`config.mk`:
```
export PLATFORM = ihp-sg13g2
export DESIGN_NAME = sum_engine_flat
export DESIGN_NICKNAME = d
export VERILOG_FILES = /design/src/rtl/sum_engine_pkg.sv /design/src/rtl/sum_engine_if.sv /design/src/rtl/sum_engine_accum.sv /design/src/rtl/sum_engine.sv /design/src/flat_wrapper.sv
export SDC_FILE = /design/constraint.sdc
export NUM_CORES = 1
export LEC_CHECK = 0
export BUFFER_PORTS_ARGS = -buffer_cell sg13g2_buf_2
export CAP_MARGIN = 20
export CORE_ASPECT_RATIO = 1.5
export CORE_UTILIZATION = 45
export DETAILED_ROUTE_END_ITERATION = 8
export PLACE_DENSITY = 0.69
export SLEW_MARGIN = 20
export SYNTH_ARGS = -nofsm -noshare
export SYNTH_HDL_FRONTEND = slang
export SYNTH_SLANG_ARGS = --single-unit
export TNS_END_PERCENT = 10
```
`constraint.sdc`:
```
create_clock -name CLK -period 2.8 [get_ports CLK]
set_input_delay 0.28 -clock CLK [delete_from_list [all_inputs] [get_ports CLK]]
set_output_delay 0.28 -clock CLK [all_outputs]
set_load 0.02 [all_outputs]
```
`src/rtl/sum_engine_pkg.sv`:
```
// sum_engine_pkg: shared widths and FSM state encoding for the sum engine.
package sum_engine_pkg;
  localparam int W_A_DEF = 13;
  localparam int W_D_DEF = 32;

  typedef enum logic [2:0] {
    IDLE,
    CMD_BASE,
    CMD_SIZE,
    READ,
    DRAIN,
    WRITE,
    SEND
  } state_t;
endpackage

```
`src/rtl/sum_engine_if.sv`:
```
// sum_engine_if: memory port and control-thread channel seen by the sum engine.
interface sum_engine_if import sum_engine_pkg::*; #(
  parameter int W_A = W_A_DEF,
  parameter int W_D = W_D_DEF
) ();
  logic [W_A-1:0] mem_addr;
  logic [W_D-1:0] mem_d;
  logic           mem_we;
  logic [W_D-1:0] mem_q;
  logic [W_D-1:0] comm_d;
  logic           comm_enq;
  logic           comm_full;
  logic [W_D-1:0] comm_q;
  logic           comm_deq;
  logic           comm_empty;

  // Engine side.
  modport master (
    output mem_addr, mem_d, mem_we, comm_d, comm_enq, comm_deq,
    input  mem_q, comm_full, comm_q, comm_empty
  );

  // Memory / channel side.
  modport slave (
    input  mem_addr, mem_d, mem_we, comm_d, comm_enq, comm_deq,
    output mem_q, comm_full, comm_q, comm_empty
  );
endinterface

```
`src/rtl/sum_engine_accum.sv`:
```
// sum_accum: adds memory read data one cycle after the read was issued.
// i_rd_valid marks the issue cycle; it is delayed here to line up with mem_q.
module sum_accum import sum_engine_pkg::*; #(
  parameter int W_D = W_D_DEF
) (
  input  logic           i_clk,
  input  logic           i_rst,
  input  logic           i_clr,
  input  logic           i_rd_valid,
  input  logic [W_D-1:0] i_data,
  output logic [W_D-1:0] o_sum
);
  logic           r_vld;
  logic [W_D-1:0] r_sum;

  // Valid pipeline plus wrapping accumulator; clear wins over add.
  always_ff @(posedge i_clk) begin
    if (i_rst) begin
      r_vld <= 1'b0;
      r_sum <= '0;
    end else begin
      r_vld <= i_rd_valid;
      if (i_clr) begin
        r_sum <= '0;
      end else if (r_vld) begin
        r_sum <= r_sum + i_data;
      end
    end
  end

  assign o_sum = r_sum;
endmodule

```
`src/rtl/sum_engine.sv`:
```
// sum_engine: dequeues {base, size}, sums size words from base, writes the sum
// to base+size and enqueues it back to the control thread.
//
//   state    | meaning
//   ---------+--------------------------------------------------------
//   IDLE     | waiting for a command; dequeues the base word
//   CMD_BASE | latches base; dequeues the size word when available
//   CMD_SIZE | latches size, clears the sum, picks READ or WRITE
//   READ     | issues one read address per cycle, size issues total
//   DRAIN    | lets the last read data reach the accumulator
//   WRITE    | writes the sum to base+size (one cycle)
//   SEND     | enqueues the sum; stalls while the channel is full
module sum_engine import sum_engine_pkg::*; #(
  parameter int W_A = W_A_DEF,
  parameter int W_D = W_D_DEF
) (
  input logic           CLK,
  input logic           RST,
  sum_engine_if.master  io_bus
);
  localparam logic [W_A-1:0] ONE_A = W_A'(1);
  localparam logic [W_D-1:0] ONE_D = W_D'(1);

  state_t         r_state;
  logic           r_base_ld;
  logic [W_A-1:0] r_base;
  logic [W_A-1:0] r_wr_addr;
  logic [W_A-1:0] r_addr;
  logic [W_D-1:0] r_cnt;
  logic [W_D-1:0] w_sum;
  logic           w_rd_valid;
  logic           w_clr;

  assign w_rd_valid = (r_state == READ);
  assign w_clr      = (r_state == CMD_SIZE);

  sum_accum #(.W_D(W_D)) u_accum (
    .i_clk      (CLK),
    .i_rst      (RST),
    .i_clr      (w_clr),
    .i_rd_valid (w_rd_valid),
    .i_data     (io_bus.mem_q),
    .o_sum      (w_sum)
  );

  // Command sequencing; r_cnt is a down-counter of remaining read issues.
  always_ff @(posedge CLK) begin
    if (RST) begin
      r_state   <= IDLE;
      r_base_ld <= 1'b0;
      r_base    <= '0;
      r_wr_addr <= '0;
      r_addr    <= '0;
      r_cnt     <= '0;
    end else begin
      case (r_state)
        IDLE: begin
          if (!io_bus.comm_empty) begin
            r_state   <= CMD_BASE;
            r_base_ld <= 1'b1;
          end
        end
        CMD_BASE: begin
          // comm_q carries the base only in the first cycle after its dequeue.
          if (r_base_ld) begin
            r_base    <= io_bus.comm_q[W_A-1:0];
            r_base_ld <= 1'b0;
          end
          if (!io_bus.comm_empty) begin
            r_state <= CMD_SIZE;
          end
        end
        CMD_SIZE: begin
          r_cnt     <= io_bus.comm_q;
          r_wr_addr <= r_base + io_bus.comm_q[W_A-1:0];
          // For size 0 base is also the write-back address.
          r_addr    <= r_base;
          r_state   <= (io_bus.comm_q == '0) ? WRITE : READ;
        end
        READ: begin
          if (r_cnt == ONE_D) begin
            r_state <= DRAIN;
          end else begin
            r_cnt  <= r_cnt - ONE_D;
            r_addr <= r_addr + ONE_A;
          end
        end
        DRAIN: begin
          r_addr  <= r_wr_addr;
          r_state <= WRITE;
        end
        WRITE: begin
          r_state <= SEND;
        end
        SEND: begin
          if (!io_bus.comm_full) begin
            r_state <= IDLE;
          end
        end
        default: begin
          r_state <= IDLE;
        end
      endcase
    end
  end

  // Outputs decode registered state only, apart from the channel status gates.
  assign io_bus.mem_addr = RST ? '0 : r_addr;
  assign io_bus.mem_we   = !RST && (r_state == WRITE);
  assign io_bus.mem_d    = io_bus.mem_we ? w_sum : '0;
  assign io_bus.comm_deq = !RST && !io_bus.comm_empty &&
                           ((r_state == IDLE) || (r_state == CMD_BASE));
  assign io_bus.comm_enq = !RST && (r_state == SEND) && !io_bus.comm_full;
  assign io_bus.comm_d   = (!RST && (r_state == SEND)) ? w_sum : '0;
endmodule

```
`src/flat_wrapper.sv`:
```
// flat-port wrapper written by rule: the top's interface ports become plain ports
module sum_engine_flat import sum_engine_pkg::*;
#(
  parameter int W_A = W_A_DEF,
  parameter int W_D = W_D_DEF
)
  (CLK, RST, io_bus_mem_addr, io_bus_mem_d, io_bus_mem_we, io_bus_comm_d, io_bus_comm_enq, io_bus_comm_deq, io_bus_mem_q, io_bus_comm_full, io_bus_comm_q, io_bus_comm_empty);
  sum_engine_if #(.W_A(W_A), .W_D(W_D)) io_bus_i ();
  input logic CLK;
  input logic RST;
  output wire logic [$bits(io_bus_i.mem_addr)-1:0] io_bus_mem_addr;
  output wire logic [$bits(io_bus_i.mem_d)-1:0] io_bus_mem_d;
  output wire logic [$bits(io_bus_i.mem_we)-1:0] io_bus_mem_we;
  output wire logic [$bits(io_bus_i.comm_d)-1:0] io_bus_comm_d;
  output wire logic [$bits(io_bus_i.comm_enq)-1:0] io_bus_comm_enq;
  output wire logic [$bits(io_bus_i.comm_deq)-1:0] io_bus_comm_deq;
  input wire logic [$bits(io_bus_i.mem_q)-1:0] io_bus_mem_q;
  input wire logic [$bits(io_bus_i.comm_full)-1:0] io_bus_comm_full;
  input wire logic [$bits(io_bus_i.comm_q)-1:0] io_bus_comm_q;
  input wire logic [$bits(io_bus_i.comm_empty)-1:0] io_bus_comm_empty;
  assign io_bus_mem_addr = io_bus_i.mem_addr;
  assign io_bus_mem_d = io_bus_i.mem_d;
  assign io_bus_mem_we = io_bus_i.mem_we;
  assign io_bus_comm_d = io_bus_i.comm_d;
  assign io_bus_comm_enq = io_bus_i.comm_enq;
  assign io_bus_comm_deq = io_bus_i.comm_deq;
  assign io_bus_i.mem_q = io_bus_mem_q;
  assign io_bus_i.comm_full = io_bus_comm_full;
  assign io_bus_i.comm_q = io_bus_comm_q;
  assign io_bus_i.comm_empty = io_bus_comm_empty;
  sum_engine #(.W_A(W_A), .W_D(W_D)) u_core (.CLK(CLK), .RST(RST), .io_bus(io_bus_i));
endmodule
```
Yosys cells after proc, flatten, opt, wreduce, memory -nomap -nowiden:

Cells that the tools add are included.

* flip-flop bits (word level): 108
* bits of input ports: 68
* output and inout bits: 80
* word-level logic and storage cells: 59

* add/sub/neg operators: 4
* equality and inequality tests: 12
* multiplexer cells: 15
* reductions and logical operators: 20

Operator list (count)
* 2-to-1 mux 32 bit: 3
* case mux 32 bit (2 select lines): 1
* case mux 13 bit (3 select lines): 1
* adder 32 bit: 1
* equality test 32 x 1 -> 1 bit, second input constant: 1
* zero test 32 bit: 1
* subtractor 32 x 1 -> 32 bit, second input constant: 1
* 2-to-1 mux 13 bit: 2
* case mux 3 bit (7 select lines): 1
* 2-to-1 mux 3 bit: 5
* adder 13 x 1 -> 13 bit, second input constant: 1
* adder 13 bit: 1
* equality test 3 bit, second input constant: 3
* inequality test 2 bit, second input constant: 4
* AND reduction 2 bit: 4
* equality test 3 x 2 -> 1 bit, second input constant: 2
* logical AND 1 bit: 5
* AND reduction 4 bit: 1
* nonzero test 2 bit: 2
* equality test 3 x 1 -> 1 bit, second input constant: 1
* zero test 1 bit: 3
* zero test 3 bit: 1
* nonzero test 3 bit: 1
* inequality test 2 x 1 -> 1 bit, second input constant: 1
* 4 further kinds: 4

Longest topological paths before layout:

* word-level depth: 3
* mapped depth: 14
* mapped depth without buffers: 12

Cells and area by module:

A second synthesis with hierarchy kept.

* cells, all modules: 1069
* area total of the unflattened synthesis: 14679.9 sq um

Modules (own cells, without submodules)
* sum_engine: instances 1, cells each 713, area each 9902.9 sq um, seq. area each 3674.2 sq um
* sum_accum: instances 1, cells each 356, area each 4777.0 sq um, seq. area each 1616.6 sq um

Least setup slack after synthesis:

No wires, ideal clock.

* path type: input to register
* start point: input io_bus_comm_q[0]
* end point: register u_core.r_wr_addr[11]
* setup time: 126 ps
* arrival: 1867 ps
* data required time: 2674 ps
* setup slack: 807 ps
* stages on the path: 14
* path buffers: 2
* cells stage by stage: buf_1 -> a22oi_1 -> or3_1 -> nand3_1 -> a221oi_1 -> buf_2 -> nor3_1 -> nor4_1 -> a22oi_1 -> nor3_1 -> a21oi_1 -> xnor2_1 -> nand2_1 -> a21oi_1

* longest elaborated chain between the ends: 1

Ends and longest elaborated chain
* start, declared: RTL line flat_wrapper.sv:19 `input wire logic [$bits(io_bus_i.comm_q)-1:0] io_bus_comm_q;`
* adder 13 bit: RTL line sum_engine.sv:75 `r_wr_addr <= r_base + io_bus.comm_q[W_A-1:0];`
* end signal, assigned: RTL line sum_engine.sv:75
* end, declared: RTL line sum_engine.sv:27 `logic [W_A-1:0] r_wr_addr;`

No other way between the ends.
A chain may end at the register's enable or synchronous reset.

Worst setup path in the final report:

* start point: register u_core.u_accum.r_sum[3] (netlist: u_core.u_accum.o_sum[3])
* end point: register u_core.u_accum.r_sum[26] (netlist: u_core.u_accum.o_sum[26])

* longest elaborated chain between the ends: 1

Ends and longest elaborated chain
* start, declared: RTL line sum_engine_accum.sv:14 `logic [W_D-1:0] r_sum;`
* start signal, assigned: RTL line sum_engine_accum.sv:26 `r_sum <= r_sum + i_data;`
* adder 32 bit: RTL line sum_engine_accum.sv:26

No other way between the ends.

==> impl_summary.txt <==
----------------------------------------------------
[Placement]
  Placer congestion estimate ... ~0.51
  Cell count after placement ... between 1k and 1.5k
  Number of I/O port buffers ... around 150
  Detailed Place HPWL ... roughly 26000 um

[Yosys]
  Dominant register cell in the synthesized netlist ... dfrbpq_1
  Most area-consuming cells after synthesis ... dfrbpq_1, nand2_1, nor2_1
  Mux share of post-synthesis cell area ... around 1.8%
  Area leader, netlist ... dfrbpq_1
  Synth warn ... 1
  Mean post-synth cell area ... roughly 13 um2
  Fraction of the mapped netlist area in compound gates ... a little under a fifth
  Post-synth top area share ... 34.9%
  Xor/xnor cell area share of the yosys netlist ... under 10%
  Post-Synthesis Cells ... about 1.2k
  Basic-gate share of the synthesized area counting and, or, nand and nor cells ... about 30%
  Post-synthesis sequential area ratio ... 34.9%
  Number of library cell types mapped by synthesis ... 36
  Flop and latch count out of synthesis ... 108
  Mapped cell area ... approximately 0.015 mm2
  Most frequent cells after synthesis ... nand2_1, nor2_1, dfrbpq_1
  Main combinational cell family by area after synthesis ... simple AND/OR/NAND/NOR gates

[Detailed routing]
  Final wirelength ... ~33000 um
  Count of unresolved DRC violations after routing ... 0
  Drt via density ... roughly 5.9
  Post-route antenna net violation count ... 0
  First DRT Iteration DRCs ... between 500 and 600
  Detailed-route via count ... 8250
  Routed wire length per instance ... 23.7 um
  Length of the first detailed-routing pass in iterations ... 4

[Power]
  Cell area power density ... about 240 mW/mm2
  Worst VDD drop ... about 0.0044 V
  Static power due to leakage ... around 1000 nW

[GRT]
  Pin count of the biggest net entering global routing ... 17
  Vias in the first global route ... between 7k and 8k
  Overflow left after global routing ... 0
  GR Util All Layers ... a little over 9%
  Antenna violations before repair ... 0
  Global-route wire length before repair ... approximately 52000 um

[Floorplan]
  Initial cell density of the core ... 45.6%
  Area of the core ... approximately 0.033 mm2
  I/O Pins ... about 150
  Die footprint ... approximately 0.048 mm2
  Die width ... 185 um
  TAP cells ... 0
  Core Rows ... between 50 and 60
  Chip Height ... 260 um

[Timing]
  Final Setup Violations ... 0
  Max Transition Viols Final ... 0
  Shortest period the worst path allows ... 2.42 ns
  Setup repair after global routing missed its margin ... false
  Fraction of the cycle the final worst path needs ... 86.6%
  Pins over their fanout limit ... 1
  Maximum clock skew at final layout ... ~0.0071 ns
  Hold WS ... roughly 0.17 ns
  Final hold violation count ... 0
  Remaining max-slew budget at the tightest pin ... 79.3%
  Maximum clock frequency ... roughly 410 MHz
  Pin slew with the least headroom to its limit ... between 0.5 and 0.6 ns
  Setup Total Neg Slack ... 0 ns

[Final layout]
  Nets ... approximately 1.5k
  Area Growth Syn to Fin ... 16.3%
  Final cell count without fillers ... approximately 1.4k
  Fraction of final layout cells sized beyond drive strength 1 ... a little over an eighth
  Diodes inserted ... 0

[Critical path]
  CP startpoint kind ... flip-flop
  Buffering stage count on the worst path with inverters included ... 0
  CP max stage delay ... ~0.38 ns
  Data required time of the worst path ... approximately 3 ns
  Critical path capture point type ... flip-flop
  Gate family responsible for the most delay along the worst path ... compound AO/OA/AOI/OAI gates
  Slowest cell on the critical path ... a221oi_1
  Cells along the critical path ... xnor2_1 -> or4_2 -> a21oi_2 -> a21oi_1 -> a221oi_1 -> a22oi_1 -> a21oi_2 -> o21ai_1 -> a221oi_1 -> or3_1 -> nand3_1 -> a21oi_2
  R2R Path Start ... u_core.u_accum.o_sum[3]
  Kind of critical path ... flip-flop to flip-flop
  Worst setup path start ... u_core.u_accum.o_sum[3]
  Worst EP arrival ... between 2 and 3 ns
  Most frequent CP cell ... a21oi_2
  Crit-path max FO ... 6

[Clock network]
  Number of buffers inserted by hold repair at cts ... 0
  Clock latency on the worst-skew pair ... around 0.3 ns
  Cts bufs inserted ... 17
  Post-CTS Resized ... 0
  Clock Sink Count ... approximately 110
  Setup bufs post-CTS ... 0
  Number of buffers between clock root and the deepest sink ... 2
  Clock-pin slew on the worst setup and hold paths ... roughly 0.030 ns
  CTS Root Buffer Type ... buf_8
  Clock tree from TritonCTS ... built
  Number of H-tree levels ... 4

[Outcome]
  Failing checks ... fanout limit
  Outcome ... complete, but fails checks

[Job]
  Maximum capacitance violations ... 0

[Hold path]
  Hold path start ... RST
  Min-delay worst type ... input pin to flip-flop

----------------------------------------------------
routing by layer:
layer / track usage (%) / vias up / wire (um)
Metal1: - / 4357 / -
Metal2: 25.0 / 3703 / 18800
Metal5: 0 / - / 2
Metal4: 0.108 / 2 / 988
Metal3: 12.6 / 188 / 13300
worst paths after layout:
check,slack [ns],depth (start not counted),endpoint
hold reg to reg,0.30,2,u_core.r_wr_addr[1]
setup / recovery,0.38,12,u_core.u_accum.o_sum[26]
hold / removal,0.17,2,u_core.r_cnt[30]
setup reg to reg,0.38,12,u_core.u_accum.o_sum[26]
through the flow:
step	utilization (%)	cell area, um2	worst slack, ns	power, mW
floorplan	-	15900	0.807	2.78
CTS	53.0	17600	0.396	4.32
finish	53.0	17600	0.376	4.28
global route	53.0	17600	0.143	4.47
detailed placement	50.7	16900	0.311	2.96
global placement	50.7	16900	0.349	2.95
layout make-up:
cell class	instances	area, um2
timing repair buffer	216	1840
multi-input combinational	903	8730
clock buffer	17	749
tie	108	784
fill	1992	15600
inverter	42	229
sequential	108	5290
clock inverter	4	21.8
layout by cell type (no fill, tap or decap), drive strengths merged, types with 46 or more instances in the layout:
cell	count
and2	80
tiehi	108
nand2	134
a21oi	99
xnor2	48
nor2	135
o21ai	96
dfrbpq	108
a22oi	47
buf	233
inv	46
worst reg2reg max path, stage by stage, from the launching register on:
cell	delay (ns)
dfrbpq_1	0.25
xnor2_1	0.12
or4_2	0.27
a21oi_2	0.09
a21oi_1	0.08
a221oi_1	0.38
a22oi_1	0.23
a21oi_2	0.15
o21ai_1	0.14
a221oi_1	0.24
or3_1	0.16
nand3_1	0.10
a21oi_2	0.07
logic make-up (layout without fill, tap and decap cells):
| kind of cell | Yosys count | in the layout |
|---|---|---|
| other | 1 | 108 |
| AOI/OAI and AO/OA | 277 | 277 |
| buffers and inverters | 154 | 279 |
| muxes | 15 | 15 |
| xor gates and xnor gates | 76 | 76 |
| DFF | 108 | 108 |
| and+or+nand+nor | 535 | 535 |
sequential cells by signal (all words and copies together) (netlist names):
name                  flops
u_core.r_base_ld          1
u_core.r_base            13
u_core.r_wr_addr         13
u_core.r_addr            13
u_core.u_accum.r_vld      1
u_core.u_accum.o_sum     32
u_core.r_state            3
u_core.r_cnt             32
report_power, final:
| group | internal (mW) | switching (mW) |
|---|---|---|
| registers | 2.23 | 0.0646 |
| clock network | 0.860 | 0.470 |
| logic | 0.243 | 0.415 |
Power figures use the tool's default switching activity.
